`config.mk`:
```
export PLATFORM = ihp-sg13g2
export DESIGN_NAME = mm_bus_router
export DESIGN_NICKNAME = d
export VERILOG_FILES = /design/src/rtl/mm_bus_router.sv
export SDC_FILE = /design/constraint.sdc
export NUM_CORES = 1
export LEC_CHECK = 0
export BUFFER_PORTS_ARGS = -buffer_cell sg13g2_buf_2
export CORE_AREA = 35 35 211 214
export DETAILED_ROUTE_END_ITERATION = 7
export DIE_AREA = 0 0 246 249
export PLACE_DENSITY_LB_ADDON = 0.12
export SLEW_MARGIN = 10
export SYNTH_ARGS = -nofsm -noshare
export SYNTH_HDL_FRONTEND = slang
export SYNTH_SLANG_ARGS = --single-unit
export TNS_END_PERCENT = 1
```
`constraint.sdc`:
```
create_clock -name clk -period 1.6 [get_ports clk]
set_input_delay 0.16 -clock clk [delete_from_list [all_inputs] [get_ports clk]]
set_output_delay 0.16 -clock clk [all_outputs]
set_load 0.01 [all_outputs]
```
`src/rtl/mm_bus_router.sv`:
```
// mm_bus_router
//   Routes single-outstanding request/response transactions from N_MASTER
//   masters to N_SLAVE address-decoded slaves.
//
//   Each master runs an IDLE / WAIT_RESP / ERR_RESP FSM. Each slave runs a
//   FREE / BUSY FSM with a registered owner and a round-robin pointer.
//   An unmapped address is granted at once and answered one cycle later
//   with an error response. No slave sees an unmapped request.
//
//   Handshake semantics:
//     request phase  - a transfer happens in the cycle where req and gnt are
//                      both 1. Master req/addr/we/be/wdata are forwarded
//                      combinationally to the selected slave, and the slave's
//                      gnt is reflected combinationally to that master.
//     response phase - a slave's rvalid, seen while the slave is BUSY, is
//                      forwarded in the same cycle to the owning master.
//                      A slave has no back-pressure on its response.
//
// Ports
//   clk, rst          clock; synchronous active-high reset
//   m_*_i / m_*_o     master side, packed per master (index m at slice m)
//   s_*_o / s_*_i     slave side, packed per slave (index k at slice k)
//   dbg_m_state       2-bit state of each master FSM (IDLE=0, WAIT=1, ERR=2)
//   dbg_s_state       state of each slave FSM (FREE=0, BUSY=1)
module mm_bus_router #(
    parameter int N_MASTER   = 3,
    parameter int N_SLAVE    = 3,
    parameter int ADDR_WIDTH = 32,
    parameter int DATA_WIDTH = 32,
    parameter logic [N_SLAVE*ADDR_WIDTH-1:0] START_ADDR =
        {32'h1A10_0000, 32'h0010_0000, 32'h0000_0000},
    parameter logic [N_SLAVE*ADDR_WIDTH-1:0] END_ADDR =
        {32'h1A11_FFFF, 32'h0FFF_FFFF, 32'h000F_FFFF}
) (
    input  logic                           clk,
    input  logic                           rst,
    input  logic [N_MASTER-1:0]            m_req_i,
    input  logic [N_MASTER*ADDR_WIDTH-1:0] m_addr_i,
    input  logic [N_MASTER-1:0]            m_we_i,
    input  logic [N_MASTER*DATA_WIDTH/8-1:0] m_be_i,
    input  logic [N_MASTER*DATA_WIDTH-1:0] m_wdata_i,
    output logic [N_MASTER-1:0]            m_gnt_o,
    output logic [N_MASTER-1:0]            m_rvalid_o,
    output logic [N_MASTER*DATA_WIDTH-1:0] m_rdata_o,
    output logic [N_MASTER-1:0]            m_err_o,
    output logic [N_SLAVE-1:0]             s_req_o,
    output logic [N_SLAVE*ADDR_WIDTH-1:0]  s_addr_o,
    output logic [N_SLAVE-1:0]             s_we_o,
    output logic [N_SLAVE*DATA_WIDTH/8-1:0] s_be_o,
    output logic [N_SLAVE*DATA_WIDTH-1:0]  s_wdata_o,
    input  logic [N_SLAVE-1:0]             s_gnt_i,
    input  logic [N_SLAVE-1:0]             s_rvalid_i,
    input  logic [N_SLAVE*DATA_WIDTH-1:0]  s_rdata_i,
    output logic [2*N_MASTER-1:0]          dbg_m_state,
    output logic [N_SLAVE-1:0]             dbg_s_state
);

    localparam int BW = DATA_WIDTH / 8;
    localparam int MW = (N_MASTER > 1) ? $clog2(N_MASTER) : 1;
    localparam int SW = (N_SLAVE > 1) ? $clog2(N_SLAVE) : 1;

    typedef enum logic [1:0] {
        M_IDLE      = 2'd0,
        M_WAIT_RESP = 2'd1,
        M_ERR_RESP  = 2'd2
    } m_state_t;

    typedef enum logic {
        S_FREE = 1'b0,
        S_BUSY = 1'b1
    } s_state_t;

    m_state_t m_state [N_MASTER];
    m_state_t m_state_next [N_MASTER];
    s_state_t s_state [N_SLAVE];
    s_state_t s_state_next [N_SLAVE];

    logic [MW-1:0] owner [N_SLAVE];
    logic [MW-1:0] owner_next [N_SLAVE];
    logic [MW-1:0] ptr [N_SLAVE];
    logic [MW-1:0] ptr_next [N_SLAVE];
    // Master left waiting on s_gnt_i=0 last cycle; it keeps the slave while
    // it still requests so a stalled request is never re-arbitrated.
    logic [MW-1:0] hold_idx [N_SLAVE];
    logic [MW-1:0] hold_idx_next [N_SLAVE];
    logic [N_SLAVE-1:0] hold_valid;
    logic [N_SLAVE-1:0] hold_valid_next;

    logic [N_MASTER-1:0] mapped;
    logic [SW-1:0]       dec_slave [N_MASTER];
    logic [N_MASTER-1:0] cand [N_SLAVE];
    logic [N_SLAVE-1:0]  sel_valid;
    logic [MW-1:0]       sel_idx [N_SLAVE];

    // Address decode; descending scan so the lowest matching region wins.
    always_comb begin
        for (int m = 0; m < N_MASTER; m++) begin
            mapped[m]    = 1'b0;
            dec_slave[m] = '0;
            for (int k = N_SLAVE - 1; k >= 0; k--) begin
                if (m_addr_i[m*ADDR_WIDTH +: ADDR_WIDTH] >= START_ADDR[k*ADDR_WIDTH +: ADDR_WIDTH] &&
                    m_addr_i[m*ADDR_WIDTH +: ADDR_WIDTH] <= END_ADDR[k*ADDR_WIDTH +: ADDR_WIDTH]) begin
                    mapped[m]    = 1'b1;
                    dec_slave[m] = SW'(k);
                end
            end
        end
    end

    // Masters eligible to compete for each slave.
    always_comb begin
        for (int s = 0; s < N_SLAVE; s++) begin
            cand[s] = '0;
            for (int m = 0; m < N_MASTER; m++) begin
                cand[s][m] = (m_state[m] == M_IDLE) && m_req_i[m] && mapped[m] &&
                             (int'(dec_slave[m]) == s);
            end
        end
    end

    // Round-robin selection, starting at the slave pointer.
    always_comb begin
        int idx;
        idx       = 0;
        sel_valid = '0;
        for (int s = 0; s < N_SLAVE; s++) begin
            sel_idx[s] = '0;
            if (s_state[s] == S_FREE) begin
                if (hold_valid[s]) begin
                    for (int m = 0; m < N_MASTER; m++) begin
                        if (hold_idx[s] == MW'(m) && cand[s][m]) begin
                            sel_valid[s] = 1'b1;
                            sel_idx[s]   = MW'(m);
                        end
                    end
                end
                for (int i = 0; i < N_MASTER; i++) begin
                    idx = int'(ptr[s]) + i;
                    if (idx >= N_MASTER) idx = idx - N_MASTER;
                    for (int m = 0; m < N_MASTER; m++) begin
                        if (!sel_valid[s] && idx == m && cand[s][m]) begin
                            sel_valid[s] = 1'b1;
                            sel_idx[s]   = MW'(m);
                        end
                    end
                end
            end
        end
    end

    // Slave-side request forwarding; data outputs are zero when not requesting.
    always_comb begin
        s_req_o   = '0;
        s_addr_o  = '0;
        s_we_o    = '0;
        s_be_o    = '0;
        s_wdata_o = '0;
        for (int s = 0; s < N_SLAVE; s++) begin
            for (int m = 0; m < N_MASTER; m++) begin
                if (sel_valid[s] && sel_idx[s] == MW'(m)) begin
                    s_req_o[s]                            = 1'b1;
                    s_addr_o[s*ADDR_WIDTH +: ADDR_WIDTH]  = m_addr_i[m*ADDR_WIDTH +: ADDR_WIDTH];
                    s_we_o[s]                             = m_we_i[m];
                    s_be_o[s*BW +: BW]                    = m_be_i[m*BW +: BW];
                    s_wdata_o[s*DATA_WIDTH +: DATA_WIDTH] = m_wdata_i[m*DATA_WIDTH +: DATA_WIDTH];
                end
            end
        end
    end

    // Master-side grant and response.
    always_comb begin
        m_gnt_o    = '0;
        m_rvalid_o = '0;
        m_err_o    = '0;
        m_rdata_o  = '0;
        for (int m = 0; m < N_MASTER; m++) begin
            if (m_state[m] == M_IDLE && m_req_i[m] && !mapped[m]) m_gnt_o[m] = 1'b1;
            if (m_state[m] == M_ERR_RESP) begin
                m_rvalid_o[m] = 1'b1;
                m_err_o[m]    = 1'b1;
            end
        end
        for (int s = 0; s < N_SLAVE; s++) begin
            for (int m = 0; m < N_MASTER; m++) begin
                if (sel_valid[s] && sel_idx[s] == MW'(m)) m_gnt_o[m] = s_gnt_i[s];
                if (s_state[s] == S_BUSY && s_rvalid_i[s] && owner[s] == MW'(m)) begin
                    m_rvalid_o[m]                         = 1'b1;
                    m_rdata_o[m*DATA_WIDTH +: DATA_WIDTH] = s_rdata_i[s*DATA_WIDTH +: DATA_WIDTH];
                end
            end
        end
    end

    // Next-state logic for master and slave FSMs.
    always_comb begin
        for (int m = 0; m < N_MASTER; m++) begin
            m_state_next[m] = m_state[m];
            case (m_state[m])
                M_IDLE: begin
                    if (m_gnt_o[m]) m_state_next[m] = mapped[m] ? M_WAIT_RESP : M_ERR_RESP;
                end
                M_WAIT_RESP: begin
                    if (m_rvalid_o[m]) m_state_next[m] = M_IDLE;
                end
                M_ERR_RESP: m_state_next[m] = M_IDLE;
                default:    m_state_next[m] = M_IDLE;
            endcase
        end
        for (int s = 0; s < N_SLAVE; s++) begin
            s_state_next[s]    = s_state[s];
            owner_next[s]      = owner[s];
            ptr_next[s]        = ptr[s];
            hold_idx_next[s]   = hold_idx[s];
            hold_valid_next[s] = 1'b0;
            case (s_state[s])
                S_FREE: begin
                    if (sel_valid[s]) begin
                        if (s_gnt_i[s]) begin
                            s_state_next[s] = S_BUSY;
                            owner_next[s]   = sel_idx[s];
                            ptr_next[s]     = (int'(sel_idx[s]) + 1 >= N_MASTER) ? '0
                                                                                  : sel_idx[s] + 1'b1;
                        end else begin
                            hold_valid_next[s] = 1'b1;
                            hold_idx_next[s]   = sel_idx[s];
                        end
                    end
                end
                S_BUSY: begin
                    if (s_rvalid_i[s]) s_state_next[s] = S_FREE;
                end
                default: s_state_next[s] = S_FREE;
            endcase
        end
    end

    always_ff @(posedge clk) begin
        if (rst) begin
            for (int m = 0; m < N_MASTER; m++) m_state[m] <= M_IDLE;
            for (int s = 0; s < N_SLAVE; s++) begin
                s_state[s]  <= S_FREE;
                owner[s]    <= '0;
                ptr[s]      <= '0;
                hold_idx[s] <= '0;
            end
            hold_valid <= '0;
        end else begin
            for (int m = 0; m < N_MASTER; m++) m_state[m] <= m_state_next[m];
            for (int s = 0; s < N_SLAVE; s++) begin
                s_state[s]  <= s_state_next[s];
                owner[s]    <= owner_next[s];
                ptr[s]      <= ptr_next[s];
                hold_idx[s] <= hold_idx_next[s];
            end
            hold_valid <= hold_valid_next;
        end
    end

    always_comb begin
        for (int m = 0; m < N_MASTER; m++) dbg_m_state[2*m +: 2] = m_state[m];
        for (int s = 0; s < N_SLAVE; s++) dbg_s_state[s] = s_state[s];
    end

endmodule

```
Word level (Yosys, flattened, before mapping)

Memory sizes are Yosys's and may differ from the RTL's.
Index checks and enable logic that the tools add are counted.

Reductions and logical operators: 165
Add/sub/neg operators: 21
Bitwise operators: 21
Shifts and indexed selects: 0
Multiplexer cells: 297
Equality and inequality tests: 48
Order comparisons: 27
Divide/modulo/power cells: 0
Multiply operators: 0

Operators by type and width:

| kind                   | count |
|---|---|
| $mux W32               | 45 |
| $eq A32 B2 Y1 const B  | 9 |
| $eq A32 B3 Y1 const B  | 9 |
| $logic_not A32 Y1      | 9 |
| $mux W2                | 96 |
| $mux W1                | 141 |
| $logic_and A1 B1 Y1    | 108 |
| $ge A32 B21 Y1 const B | 3 |
| $ge A32 B29 Y1 const B | 3 |
| $le A32 B20 Y1 const B | 3 |
| $le A32 B28 Y1 const B | 3 |
| $le A32 B29 Y1 const B | 3 |
| $eq A2 B2 Y1 const B   | 18 |
| $mux W4                | 9 |
| $logic_not A1 Y1       | 30 |
| $logic_not A2 Y1       | 15 |
| $ge A3 B2 Y1 const B   | 9 |
| $eq A2 B1 Y1 const B   | 12 |
| $sub A3 B2 Y4 const B  | 6 |
| $add A2 B1 Y3 const B  | 6 |
| $or A1 B1 Y1           | 15 |
| $pmux W2 S2            | 3 |
| $add A2 B2 Y3 const B  | 3 |
| $reduce_or A3 Y1       | 3 |
| other kinds (5)        | 18 |

Latch bits: 0
Bits in read-only memories: 0
Logic and storage cells: 587
Input bits: 314
Memories kept: 5
Output and inout port bits: 324
Register bits after elaboration: 3
Bits in writable memories: 27

Memories:

| name     | depth | bits a word | rd ports | clocked after memory_dff | write ports | RTL line | text |
|---|---|---|---|---|---|---|---|
| hold_idx | 3     | 2           | 3        | 0                        | 3           | 84       | `logic [MW-1:0] hold_idx [N_SLAVE];` |
| m_state  | 3     | 2           | 3        | 0                        | 3           | 73       | `m_state_t m_state [N_MASTER];` |
| owner    | 3     | 2           | 3        | 0                        | 3           | 78       | `logic [MW-1:0] owner [N_SLAVE];` |
| ptr      | 3     | 2           | 3        | 0                        | 3           | 80       | `logic [MW-1:0] ptr [N_SLAVE];` |
| s_state  | 3     | 1           | 3        | 0                        | 3           | 75       | `s_state_t s_state [N_SLAVE];` |

Longest topological paths before layout

Gate-level depths: netlist of run 1.

Depth after elaboration: 66
Depth in mapped cells: 12
Mapped depth without buffers: 7

Worst setup path before layout of run 1

OpenSTA, ideal clock, no wires.

Kind: register to output
Start point: memory m_state[0][4] (netlist name)
End point: output s_addr_o[64]
Data arrival time: 1.436 ns
Path slack: 0.004 ns
Stages on the path, launching flop included: 12
Data required time: 1.440 ns
Buffers on the path: 4
Cell sequence: dfrbpq_1 or2_1 buf_1 nor3_1 and4_1 buf_2 nor3_1 nor2_2 o21ai_1 buf_2 buf_2 o21ai_1

RTL lines:

| what        | RTL line | text |
|---|---|---|
| from (decl) | 73       |  |
| to (decl)   | 47       | `output logic [N_SLAVE*ADDR_WIDTH-1:0] s_addr_o,` |

==> results of run 1 <==
-- power by group through the flow --
stage | Sequential, W | Combinational, W | Clock, W
after floorplan | 0.000938 | 0.000201 | 0
after global placement | 0.000935 | 0.000733 | 0
after detailed placement | 0.000935 | 0.000744 | 0
after CTS | 0.000926 | 0.000765 | 0.000404
after global routing | 0.000927 | 0.000858 | 0.000428
final | 0.000927 | 0.000808 | 0.000398
-- registers in the layout (all words and copies together), names as in the netlist --
signal / flops
s_state: 3
owner: 5
hold_idx: 6
hold_valid: 3
ptr: 4
m_state: 6
-- cell families (layout without fill, tap and decap cells) --
| logic type | count (synthesis) | count (layout) |
|---|---|---|
| other | 2 | 54 |
| flip-flops | 27 | 27 |
| AND/OR/NAND/NOR | 280 | 280 |
| AO/OA/AOI/OAI | 591 | 591 |
| multiplexers | 9 | 9 |
| XOR/XNOR | 2 | 2 |
| buffers and inverters | 235 | 1036 |
-- critical path: stages (launching register included) --
cell and delay [ns]:
sg13g2_dfrbpq_2 0.18, sg13g2_or2_2 0.16, sg13g2_buf_1 0.08, sg13g2_nor4_2 0.16
sg13g2_buf_1 0.12, sg13g2_and4_1 0.16, sg13g2_nor4_2 0.05, sg13g2_buf_2 0.11
sg13g2_nor2_2 0.06, sg13g2_nand2_2 0.11, sg13g2_buf_8 0.14, sg13g2_buf_4 0.10
sg13g2_o21ai_1 0.10, sg13g2_buf_2 0.14
-- cells in the mapped netlist (2+ instances only) --
library cell,number
sg13g2_or2_1,5
sg13g2_dfrbpq_1,27
sg13g2_buf_1,105
sg13g2_inv_1,81
sg13g2_nand3b_1,3
sg13g2_or4_1,2
sg13g2_o21ai_1,280
sg13g2_a221oi_1,6
sg13g2_and2_1,19
sg13g2_nor4_2,5
sg13g2_nor4_1,14
sg13g2_and4_1,8
sg13g2_a22oi_1,282
sg13g2_nor3_2,3
sg13g2_and3_1,3
sg13g2_nor2b_1,14
sg13g2_nand3_1,8
sg13g2_nor2b_2,2
sg13g2_buf_16,5
sg13g2_nand2b_1,19
sg13g2_buf_8,6
sg13g2_a21oi_1,20
sg13g2_nand4_1,7
sg13g2_a21o_1,3
sg13g2_nor2_1,19
sg13g2_buf_2,31
sg13g2_nor3_1,20
sg13g2_mux2_1,8
sg13g2_buf_4,7
sg13g2_nand2_1,127
-- routing by layer --
metal | global-route usage (%) | part of all wire (%)
Metal2 | 36.33 | 45
Metal3 | 26.84 | 47
Metal4 | 1.311 | 7.9
Metal5 | 0.1560 | 0.33
-- worst min path at each step --
| stage | start | end | slack (ns) |
|---|---|---|---|
| 5_1_grt | rst | s_state[0][2] | 0.20 |
| 3_5_place_dp | s_state[0][1] | s_state[0][1] | 0.32 |
| 6_report | rst | s_state[0][2] | 0.20 |
| 4_1_cts | rst | s_state[0][2] | 0.19 |
| 3_3_place_gp | s_state[0][1] | s_state[0][1] | 0.30 |
| 2_1_floorplan | m_req_i[0] | m_state[0][1] | 0.26 |
-- layout make-up --
cell class / count / area (um2)
Timing Repair Buffer: 949 / 9544
Multi-Input combinational cell: 882 / 8778
Tie cell: 54 / 391.9
Inverter: 81 / 440.9
Clock inverter: 1 / 5.443
Sequential cell: 27 / 1328
Clock buffer: 5 / 117.9
Fill cell: 1704 / 9941
-- through the flow --
| stage | hold WS [ns] | TNS (ns) |
|---|---|---|
| after floorplan | 0.2571 | 0 |
| after global placement | 0.3040 | -38.93 |
| after detailed placement | 0.3164 | -47.05 |
| after CTS | 0.1866 | -53.26 |
| after global routing | 0.1984 | -73.95 |
| final | 0.2049 | -53.15 |
-- timing repair --
| item | in CTS | in global routing |
|---|---|---|
| endpoints found under the setup margin | 217 | 287 |
| setup buffers | 7 | 7 |
| pin swaps | 19 | 21 |
| resized for setup | 40 | 53 |
==> results_tabular.tex, run 1 <==
\begin{tabular}{lr}
\hline
Metric & Value \\
\hline
\multicolumn{2}{l}{\textbf{Power}} \\
\quad Total power consumption of the routed design & 0.002133 W \\
\quad Sequential cell fraction of total power & 43.5\% \\
\quad Maximum vdd ir drop & 3.929 mV \\
\quad P\_int & 0.001524 W \\
\quad Logic pwr share & 37.9\% \\
\quad Total power density per cell area & 103.5 nW/um2 \\
\quad Fraction of power spent switching nets & 28.51\% \\
\quad Clock share of power & 18.7\% \\
\quad Leakage power figure & 780.1 nW \\
\quad Switching power summed over all nets & 0.0006083 W \\
\multicolumn{2}{l}{\textbf{Final layout}} \\
\quad Top library cells by usage in the layout, fill and taps aside & 670 x sg13g2\_buf\_2, 282 x sg13g2\_a22oi\_1, 280 x sg13g2\_o21ai\_1 \\
\quad Most common library cell in the layout ignoring fill and taps & sg13g2\_buf\_2 \\
\quad Net total in the final layout & 2314 \\
\quad Fraction of layout instances using a drive strength above 1 & 40.52\% \\
\quad Util after Layout & 67.46\% \\
\quad Area overhead of the layout relative to synthesis & 73.31\% \\
\quad Non-Filler Instances & 1999 \\
\quad Antenna diodes & 0 \\
\quad Summed area of non-filler cells in the final layout & 20610 um2 \\
\multicolumn{2}{l}{\textbf{Timing}} \\
\quad Post-route minimum period & 1.982 ns \\
\quad Worst clock skew & 0.003047 ns \\
\quad Final cycle utilization of the critical path & 123.8\% \\
\quad Worst-margin pin slew & 0.3502 ns \\
\quad Timing-limited maximum frequency & 0.5047 GHz \\
\quad Fin. Hold Viols & 0 \\
\quad Setup Viol. Count Final & 183 \\
\quad Final worst-path setup slack & -0.3816 ns \\
\quad Max transition margin & 86.03\% \\
\quad RSZ-0062 raised after global routing & true \\
\quad Count of pins over their slew limit & 0 \\
\quad Max-fanout violation count & 0 \\
\multicolumn{2}{l}{\textbf{Setup path}} \\
\quad Arrival time worst endpoint & 1.82 ns \\
\quad Worst setup path startpoint & m\_state[0][4] \\
\quad Highest fanout seen on the critical path & 8 \\
\quad R2R setup slack & -0.09 ns \\
\quad Reg-to-reg startpoint & m\_state[0][4] \\
\quad Worst path required time & 1.44 ns \\
\quad Critical path capture point type & primary output \\
\quad Category of the most critical setup path & reg2out \\
\quad Logic depth of the worst register-to-register path & 10 \\
\quad Type of element launching the critical path & flip-flop \\
\quad End of the worst register-to-register path & m\_state[0][3] \\
\quad Worst setup path endpoint & s\_addr\_o[36] \\
\multicolumn{2}{l}{\textbf{Global route}} \\
\quad Combined global-route utilization of all metal layers & 15.89\% \\
\quad Sum of overflow across all layers after global routing & 0 \\
\quad Via count of the first global-routing pass & 12072 \\
\quad Pin count of the biggest net entering global routing & 9 \\
\quad Initial antenna violation count & 0 \\
\quad Wire length of the first global-routing pass & 105800 um \\
\multicolumn{2}{l}{\textbf{Yosys}} \\
\quad Area fraction in compound gates after synthesis & 49.72\% \\
\quad Distinct cell type count of the synthesized netlist & 37 \\
\quad Yosys reg bits & 27 \\
\quad Area of the mapped netlist & 11890 um2 \\
\quad Share of synthesized area spent on multiplexers & 1.390\% \\
\quad Sequential cell area fraction in the yosys report & 11.13\% \\
\quad Syn. warnings & 6 \\
\quad Post-Syn Instances & 1146 \\
\quad Synthesized-area fraction occupied by xor and xnor cells & 0.2444\% \\
\quad Area fraction in and, or, nand and nor cells after synthesis & 20.94\% \\
\quad Largest cells by area after synthesis & sg13g2\_a22oi\_1 26\%, sg13g2\_o21ai\_1 21\%, sg13g2\_dfrbpq\_1 11\% \\
\quad Share of Yosys cell area claimed by the top area cell type & 25.75\% \\
\quad Mean area per synthesized cell & 10.38 um2 \\
\quad Dominant combinational cell family by area after synthesis & compound AO/OA/AOI/OAI gates \\
\quad Post-synthesis cell type with the largest combined area & sg13g2\_a22oi\_1 \\
\quad Main synth FF type & sg13g2\_dfrbpq\_1 \\
\multicolumn{2}{l}{\textbf{Clocking}} \\
\quad Clock tree root buffer cell & sg13g2\_buf\_8 \\
\quad Maximum buffer depth of the clock tree & 2 \\
\quad CTS Hold Bufs & 0 \\
\quad Insertion delay to the later sink of the worst-skew pair & 0.15 ns \\
\quad Clock-pin slew of the registers on the worst-case setup and hold paths & 0.03 ns \\
\quad Sink Count & 27 \\
\quad Number of buffers inserted during clock tree synthesis & 5 \\
\quad Clock tree from TritonCTS & built \\
\quad CTS HTree Levels & 2 \\
\multicolumn{2}{l}{\textbf{Die}} \\
\quad Top-level I/O count & 638 \\
\quad Core area & 30550 um2 \\
\quad Vertical die dimension & 249 um \\
\quad Num tapcells & 0 \\
\quad Die width & 246 um \\
\quad Die Outline Area & 61250 um2 \\
\quad Initial core utilization & 38.92\% \\
\quad Number of rows created at floorplan & 46 \\
\multicolumn{2}{l}{\textbf{Drt}} \\
\quad Drt total wl & 79260 um \\
\quad Antenna-violating nets left & 0 \\
\quad Number of DRC violations after detailed-routing iteration 0 & 1298 \\
\quad Metal4 Routed Length & 6296 um \\
\quad First-pass detailed-route iteration total & 5 \\
\quad Count of vias placed by the detailed router & 13033 \\
\quad Detail Route Metal3 WL & 37430 um \\
\quad Detailed-routing wirelength on Metal2 & 35270 um \\
\quad Detailed-route DRC error count & 0 \\
\quad Detail-routed via count per cell & 6.520 \\
\quad Per-cell routed wire length & 39.65 um \\
\multicolumn{2}{l}{\textbf{Place}} \\
\quad DP Wirelength & 71170 um \\
\quad Count of placed standard cells including taps & 1979 \\
\quad Worst slack at placement & -0.4721 ns \\
\quad Placer's final routability congestion estimate & 0.7548 \\
\quad Cell area after placement & 19770 um2 \\
\quad \# port buffers & 610 \\
\multicolumn{2}{l}{\textbf{Status}} \\
\quad Result of the run & finished with violations \\
\quad Violated checks & negative setup slack \\
\multicolumn{2}{l}{\textbf{Worst hold path}} \\
\quad Cell depth of the worst min-delay path & 2 \\
\quad Worst min-delay path category & in2reg \\
\multicolumn{2}{l}{\textbf{Job}} \\
\quad Max-cap violations & 0 \\
\hline
\end{tabular}
Note: power is estimated with default switching activity, not from simulation.
==> inputs of run 2 (changes only) <==
--- a/config.mk
+++ b/config.mk
@@ -5,12 +5,13 @@
 export SDC_FILE = /design/constraint.sdc
 export NUM_CORES = 1
 export LEC_CHECK = 0
+export ABC_AREA = 1
 export BUFFER_PORTS_ARGS = -buffer_cell sg13g2_buf_2
-export CORE_AREA = 35 35 211 214
+export CORE_AREA = 24 24 201 204
 export DETAILED_ROUTE_END_ITERATION = 7
-export DIE_AREA = 0 0 246 249
+export DIE_AREA = 0 0 225 228
 export PLACE_DENSITY_LB_ADDON = 0.12
-export SLEW_MARGIN = 10
+export SLEW_MARGIN = 20
 export SYNTH_ARGS = -nofsm -noshare
 export SYNTH_HDL_FRONTEND = slang
 export SYNTH_SLANG_ARGS = --single-unit
==> results_tabular.tex, run 2 <==
\begin{tabular}{lr}
\hline
Metric & Value \\
\hline
\multicolumn{2}{l}{\textbf{Yosys}} \\
\quad Share of Yosys cell area claimed by the top area cell type & 23.23\% \\
\quad Mean area per synthesized cell & 9.487 um2 \\
\quad Syn. warnings & 6 \\
\quad Post-synthesis cell type with the largest combined area & sg13g2\_o21ai\_1 \\
\quad Distinct cell type count of the synthesized netlist & 31 \\
\quad Largest cells by area after synthesis & sg13g2\_o21ai\_1 23\%, sg13g2\_a22oi\_1 19\%, sg13g2\_dfrbpq\_1 11\% \\
\quad Area of the mapped netlist & 12080 um2 \\
\quad Commonest cells in the synthesized netlist & 309 x sg13g2\_o21ai\_1, 211 x sg13g2\_a22oi\_1, 187 x sg13g2\_inv\_1 \\
\quad Sequential cell area fraction in the yosys report & 10.96\% \\
\quad Post-Syn Instances & 1273 \\
\quad Main synth FF type & sg13g2\_dfrbpq\_1 \\
\quad Most numerous cell in the Yosys netlist & sg13g2\_o21ai\_1 \\
\quad Yosys reg bits & 27 \\
\multicolumn{2}{l}{\textbf{Timing}} \\
\quad Post-route minimum period & 2.056 ns \\
\quad Max-fanout violation count & 0 \\
\quad Count of pins over their slew limit & 0 \\
\quad Fin. Hold Viols & 0 \\
\quad Tightest hold margin & 0.2021 ns \\
\quad Worst clock skew & 0.002967 ns \\
\quad RSZ-0062 raised after global routing & true \\
\quad Final worst-path setup slack & -0.4556 ns \\
\quad Final cycle utilization of the critical path & 128.5\% \\
\quad Setup Viol. Count Final & 190 \\
\quad Timing-limited maximum frequency & 0.4865 GHz \\
\quad Max transition margin & 90.92\% \\
\quad Worst-margin pin slew & 0.2277 ns \\
\multicolumn{2}{l}{\textbf{Global route}} \\
\quad Initial antenna violation count & 0 \\
\quad Sum of overflow across all layers after global routing & 0 \\
\quad Via count of the first global-routing pass & 12868 \\
\quad Pin count of the biggest net entering global routing & 9 \\
\quad Wire length of the first global-routing pass & 99480 um \\
\quad Combined global-route utilization of all metal layers & 17.50\% \\
\multicolumn{2}{l}{\textbf{Status}} \\
\quad Result of the run & finished with violations \\
\quad Violated checks & negative setup slack \\
\multicolumn{2}{l}{\textbf{Setup path}} \\
\quad Category of the most critical setup path & reg2out \\
\quad Critical path capture point type & primary output \\
\quad Arrival time worst endpoint & 1.90 ns \\
\quad Cell chain of the critical path & inv\_4 > nand3\_1 > buf\_2 > nor2\_2 > buf\_2 > buf\_1 > nand3\_1 > nand4\_1 > nand2\_1 > nor2\_2 > nand2\_2 > buf\_8 > buf\_8 > buf\_16 > o21ai\_1 > buf\_2 \\
\quad Most common cell on crit path & sg13g2\_buf\_2 \\
\quad Worst path max stage delay & 0.19 ns \\
\quad Type of element launching the critical path & flip-flop \\
\quad Highest fanout seen on the critical path & 7 \\
\quad Cell with the biggest individual delay on the critical path & sg13g2\_dfrbpq\_2 \\
\quad Worst path required time & 1.44 ns \\
\quad Top Family by Delay on Critical Path & simple AND/OR/NAND/NOR gates \\
\quad Crit path buffers/inverters & 8 \\
\multicolumn{2}{l}{\textbf{Final layout}} \\
\quad Most common library cell in the layout ignoring fill and taps & sg13g2\_buf\_2 \\
\quad Net total in the final layout & 2471 \\
\quad Non-Filler Instances & 2156 \\
\quad Antenna diodes & 0 \\
\quad Area overhead of the layout relative to synthesis & 74.55\% \\
\quad Biggest registers after layout & hold\_idx: 6 flops, m\_state: 6 flops, owner: 5 flops \\
\quad Number of fillers in the final layout & 1774 \\
\quad Fraction of layout instances using a drive strength above 1 & 38.54\% \\
\quad Top library cells by usage in the layout, fill and taps aside & 671 x sg13g2\_buf\_2, 309 x sg13g2\_o21ai\_1, 211 x sg13g2\_a22oi\_1 \\
\multicolumn{2}{l}{\textbf{Clocking}} \\
\quad Insertion delay to the later sink of the worst-skew pair & 0.14 ns \\
\quad Clock tree from TritonCTS & built \\
\quad Clock-pin slew of the registers on the worst-case setup and hold paths & 0.03 ns \\
\quad Number of buffers inserted during clock tree synthesis & 5 \\
\quad Sink Count & 27 \\
\quad Maximum buffer depth of the clock tree & 2 \\
\quad CTS HTree Levels & 2 \\
\quad Clock tree root buffer cell & sg13g2\_buf\_8 \\
\multicolumn{2}{l}{\textbf{Drt}} \\
\quad First-pass detailed-route iteration total & 5 \\
\quad Antenna-violating nets left & 0 \\
\quad Per-cell routed wire length & 33.45 um \\
\quad Number of DRC violations after detailed-routing iteration 0 & 1123 \\
\quad Count of vias placed by the detailed router & 13389 \\
\quad Detail-routed via count per cell & 6.210 \\
\quad Detailed-route DRC error count & 0 \\
\quad Drt total wl & 72120 um \\
\multicolumn{2}{l}{\textbf{Die}} \\
\quad Die width & 225 um \\
\quad Die Outline Area & 51300 um2 \\
\quad Num tapcells & 0 \\
\quad Initial core utilization & 39.32\% \\
\quad Core area & 30710 um2 \\
\quad Number of rows created at floorplan & 46 \\
\quad Vertical die dimension & 228 um \\
\quad Top-level I/O count & 638 \\
\multicolumn{2}{l}{\textbf{Place}} \\
\quad DP Wirelength & 64100 um \\
\quad Placer's final routability congestion estimate & 0.7368 \\
\quad Count of placed standard cells including taps & 2129 \\
\quad \# port buffers & 610 \\
\multicolumn{2}{l}{\textbf{Worst hold path}} \\
\quad Worst min-delay path category & in2reg \\
\multicolumn{2}{l}{\textbf{Power}} \\
\quad Switching power summed over all nets & 0.0006696 W \\
\quad Maximum vdd ir drop & 11.55 mV \\
\quad Sequential cell fraction of total power & 42.1\% \\
\quad Fraction of power spent switching nets & 29.79\% \\
\quad Total power density per cell area & 106.6 nW/um2 \\
\quad P\_int & 0.001577 W \\
\quad Logic pwr share & 40.1\% \\
\quad Clock share of power & 17.8\% \\
\quad Leakage power figure & 751.8 nW \\
\multicolumn{2}{l}{\textbf{Job}} \\
\quad Max-cap violations & 0 \\
\hline
\end{tabular}
-- run 2: changes by cell type in the layout (fill, tap and decap cells not counted), moves of 13 or more --
cell and delta:
sg13g2_inv_1 +96, sg13g2_and2_1 -16, sg13g2_nand2_1 -31, sg13g2_inv_2 +13
sg13g2_o21ai_1 +29, sg13g2_nand3_1 +22, sg13g2_nor2_1 +66, sg13g2_a22oi_1 -71
sg13g2_a21oi_1 +72
-- run 2: layout make-up --
type | instances | area (um2) | area share [%]
multi-input cells | 921 | 8640 | 40.99
flip-flops and latches | 27 | 1326 | 6.292
inverters | 192 | 1080 | 5.121
clock inverters | 1 | 5.443 | 0.02582
tie cells | 54 | 391.9 | 1.859
clock buffers | 5 | 117.9 | 0.5595
repair buffers | 956 | 9518 | 45.15
-- run 2: through the flow --
stage / instance area (um2) / util [%] / worst slack [ns] / total power, W / setup TNS [ns]
final: 21080 / 68.63 / -0.4556 / 0.002248 / -66.74
after global routing: 21080 / 68.63 / -0.5924 / 0.002347 / -95.64
after CTS: 20830 / 67.82 / -0.4244 / 0.002222 / -58.37
after detailed placement: 20160 / 65.64 / -0.5201 / 0.001807 / -60.69
after global placement: 20140 / 65.57 / -0.3981 / 0.001788 / -54.83
after floorplan: 12450 / - / 0.0006121 / 0.001238 / 0
-- run 2: logic make-up after synthesis --
logic type / count (synthesis) / share of synthesized area (%)
simple gates: 308 / 21.32
flops: 27 / 10.96
other cells: 2 / 0.1203
xor+xnor: 2 / 0.2405
buf+inv: 323 / 18.30
compound gates: 611 / 49.06
-- run 2: repair_timing --
item,CTS,global route
pin swaps,22,17
resized for setup,79,49
endpoints found under the setup margin,220,291
hold buffers,0,0
setup buffers,17,5
-- run 2: power by group through the flow --
| stage | sequential (W) | clock [W] | combinational, W |
|---|---|---|---|
| after floorplan | 0.000958 | 0 | 0.000280 |
| after global placement | 0.000953 | 0 | 0.000834 |
| after detailed placement | 0.000954 | 0 | 0.000853 |
| after CTS | 0.000946 | 0.000407 | 0.000870 |
| after global routing | 0.000946 | 0.000432 | 0.000969 |
| final | 0.000946 | 0.000400 | 0.000901 |
-- run 2: metal layers --
layer | vias up | part of all wire [%] | GRT usage, % | wire (um)
Metal3 | 846 | 47 | 29.18 | 33890
Metal2 | 6306 | 42 | 38.48 | 30360
Metal1 | 6169 | - | - | -
Metal4 | 68 | 9.6 | 2.924 | 6939
Metal5 | - | 1.3 | 0.6523 | 926
-- run 2: worst paths after layout --
| kind | slack [ns] | start | endpoint | cells after the start |
|---|---|---|---|---|
| setup / recovery | -0.46 | m_state[0][4] | s_wdata_o[11] | 16 |
| hold / removal | 0.20 | rst | owner[0][5] | 2 |
| setup reg to reg | -0.28 | m_state[0][4] | m_state[0][4] | 19 |
| hold reg to reg | 0.32 | hold_idx[0][5] | hold_idx[0][5] | 2 |
==> inputs of run 3 (changes only) <==
--- a/config.mk
+++ b/config.mk
@@ -5,11 +5,10 @@
 export SDC_FILE = /design/constraint.sdc
 export NUM_CORES = 1
 export LEC_CHECK = 0
-export ABC_AREA = 1
 export BUFFER_PORTS_ARGS = -buffer_cell sg13g2_buf_2
-export CORE_AREA = 24 24 201 204
+export CORE_AREA = 24 24 200 203
 export DETAILED_ROUTE_END_ITERATION = 7
-export DIE_AREA = 0 0 225 228
+export DIE_AREA = 0 0 224 227
 export PLACE_DENSITY_LB_ADDON = 0.12
 export SLEW_MARGIN = 20
 export SYNTH_ARGS = -nofsm -noshare
==> results_tabular.tex, run 3 (synthesized netlist as in run 1, its figures left out) <==
\begin{tabular}{lr}
\hline
Metric & Value \\
\hline
\multicolumn{2}{l}{\textbf{Setup path}} \\
\quad Most common cell on crit path & sg13g2\_buf\_8 \\
\quad Worst path required time & 1.44 ns \\
\quad Worst path max stage delay & 0.21 ns \\
\quad Cell with the biggest individual delay on the critical path & sg13g2\_and4\_1 \\
\quad Highest fanout seen on the critical path & 8 \\
\quad Type of element launching the critical path & flip-flop \\
\quad Crit path buffers/inverters & 6 \\
\quad Arrival time worst endpoint & 1.68 ns \\
\quad Category of the most critical setup path & reg2out \\
\quad Cell chain of the critical path & nor2\_2 > buf\_8 > and4\_1 > buf\_1 > a22oi\_1 > nand3b\_1 > o21ai\_1 > buf\_8 > buf\_8 > buf\_16 > o21ai\_1 > buf\_2 \\
\quad Critical path capture point type & primary output \\
\quad Top Family by Delay on Critical Path & buffers and inverters \\
\multicolumn{2}{l}{\textbf{Place}} \\
\quad \# port buffers & 610 \\
\quad DP Wirelength & 64270 um \\
\quad Placer's final routability congestion estimate & 0.7627 \\
\multicolumn{2}{l}{\textbf{Power}} \\
\quad Switching power summed over all nets & 0.0006005 W \\
\quad Logic pwr share & 37.5\% \\
\quad Fraction of power spent switching nets & 28.36\% \\
\quad Total power consumption of the routed design & 0.002117 W \\
\quad Leakage power figure & 772.8 nW \\
\quad Sequential cell fraction of total power & 43.9\% \\
\quad Clock share of power & 18.6\% \\
\quad Total power density per cell area & 102.7 nW/um2 \\
\quad P\_int & 0.001516 W \\
\quad Maximum vdd ir drop & 7.595 mV \\
\multicolumn{2}{l}{\textbf{Global route}} \\
\quad Sum of overflow across all layers after global routing & 0 \\
\quad Combined global-route utilization of all metal layers & 17.60\% \\
\quad Wire length of the first global-routing pass & 98910 um \\
\quad Via count of the first global-routing pass & 12110 \\
\quad Initial antenna violation count & 0 \\
\quad Pin count of the biggest net entering global routing & 9 \\
\multicolumn{2}{l}{\textbf{Clocking}} \\
\quad Clock tree from TritonCTS & built \\
\quad Number of buffers inserted during clock tree synthesis & 5 \\
\quad Maximum buffer depth of the clock tree & 2 \\
\quad CTS HTree Levels & 2 \\
\quad Insertion delay to the later sink of the worst-skew pair & 0.14 ns \\
\quad Sink Count & 27 \\
\quad Clock-pin slew of the registers on the worst-case setup and hold paths & 0.03 ns \\
\quad Clock tree root buffer cell & sg13g2\_buf\_8 \\
\multicolumn{2}{l}{\textbf{Final layout}} \\
\quad Biggest registers after layout & hold\_idx: 6 flops, m\_state: 6 flops, owner: 5 flops \\
\quad Fraction of layout instances using a drive strength above 1 & 40.55\% \\
\quad Most common library cell in the layout ignoring fill and taps & sg13g2\_buf\_2 \\
\quad Area overhead of the layout relative to synthesis & 73.42\% \\
\quad Top library cells by usage in the layout, fill and taps aside & 670 x sg13g2\_buf\_2, 282 x sg13g2\_a22oi\_1, 280 x sg13g2\_o21ai\_1 \\
\quad Net total in the final layout & 2300 \\
\quad Antenna diodes & 0 \\
\multicolumn{2}{l}{\textbf{Drt}} \\
\quad Detailed-route DRC error count & 0 \\
\quad Antenna-violating nets left & 0 \\
\quad Number of DRC violations after detailed-routing iteration 0 & 1151 \\
\quad First-pass detailed-route iteration total & 5 \\
\quad Drt total wl & 72210 um \\
\quad Per-cell routed wire length & 36.38 um \\
\quad Detail-routed via count per cell & 6.501 \\
\quad Count of vias placed by the detailed router & 12905 \\
\multicolumn{2}{l}{\textbf{Die}} \\
\quad Die width & 224 um \\
\quad Num tapcells & 0 \\
\quad Initial core utilization & 38.92\% \\
\quad Die Outline Area & 50850 um2 \\
\quad Number of rows created at floorplan & 46 \\
\quad Core area & 30550 um2 \\
\quad Vertical die dimension & 227 um \\
\quad Top-level I/O count & 638 \\
\multicolumn{2}{l}{\textbf{Job}} \\
\quad Max-cap violations & 0 \\
\multicolumn{2}{l}{\textbf{Timing}} \\
\quad Max transition margin & 89.31\% \\
\quad Final worst-path setup slack & -0.2397 ns \\
\quad Max-fanout violation count & 0 \\
\quad Post-route minimum period & 1.840 ns \\
\quad Count of pins over their slew limit & 0 \\
\quad Worst clock skew & 0.001582 ns \\
\quad Tightest hold margin & 0.2209 ns \\
\quad Fin. Hold Viols & 0 \\
\quad RSZ-0062 raised after global routing & true \\
\quad Worst-margin pin slew & 0.2680 ns \\
\quad Timing-limited maximum frequency & 0.5436 GHz \\
\quad Final cycle utilization of the critical path & 115.0\% \\
\quad Setup Viol. Count Final & 180 \\
\multicolumn{2}{l}{\textbf{Status}} \\
\quad Violated checks & negative setup slack \\
\quad Result of the run & finished with violations \\
\multicolumn{2}{l}{\textbf{Worst hold path}} \\
\quad Worst min-delay path category & in2reg \\
\hline
\end{tabular}
==> run 3: power by group through the flow <==
stage	Clock, W	Combinational, W	Sequential, W
after CTS	0.000402	0.000759	0.000927
after global placement	0	0.000734	0.000936
after global routing	0.000428	0.000844	0.000929
after detailed placement	0	0.000747	0.000936
after floorplan	0	0.000201	0.000938
final	0.000395	0.000793	0.000929
==> run 3: cell type report <==
| class | count | area, um2 |
|---|---|---|
| clock inverter | 1 | 5.443 |
| timing repair buffer | 935 | 9558 |
| fill | 1736 | 9928 |
| tie | 54 | 391.9 |
| sequential | 27 | 1332 |
| multi-input combinational | 882 | 8771 |
| clock buffer | 5 | 117.9 |
| inverter | 81 | 442.7 |
==> run 3: path summary, 6_finish.rpt <==
kind / start / to / slack (ns) / cells past startpoint
hold / removal: m_req_i[0] / m_state[0][1] / 0.22 / 3
setup / recovery: m_state[0][3] / s_wdata_o[17] / -0.24 / 12
setup reg to reg: m_state[0][5] / m_state[0][0] / 0.05 / 9
hold reg to reg: hold_idx[0][1] / hold_idx[0][1] / 0.33 / 2
==> run 3: stage by stage <==
stage               instance area, um2  setup TNS, ns  util [%]  cells  setup slack [ns]
floorplan                        12270              0         -   1198          0.003574
global placement                 19830         -33.23     64.90   1967           -0.3026
detailed placement               19830         -37.46     64.93   1968           -0.3025
CTS                              20410         -31.44     66.81   1982           -0.2500
global route                     20620         -51.68     67.50   1985           -0.3978
finish                           20620         -30.00     67.50   1985           -0.2397
==> run 3: timing repair <==
action | CTS | global route
setup endpoints to repair | 217 | 279
pin swaps | 32 | 18
hold buffers | 0 | 0
setup buffers | 8 | 3
gates resized for setup | 68 | 37
==> run 3: metal layers <==
layer | track usage, % | up-vias | share of wire [%] | routed length [um]
Metal3 | 29.08 | 828 | 47 | 33680
Metal4 | 2.784 | 45 | 9.7 | 6974
Metal1 | - | 5881 | - | -
Metal2 | 39.25 | 6151 | 43 | 30760
Metal5 | 0.6212 | - | 1.1 | 792
==> run 3: tightest hold or removal path, stage by stage <==
cell	delay [ns]
sg13g2_buf_2	0.07
sg13g2_nand3_1	0.06
sg13g2_nor2_1	0.04
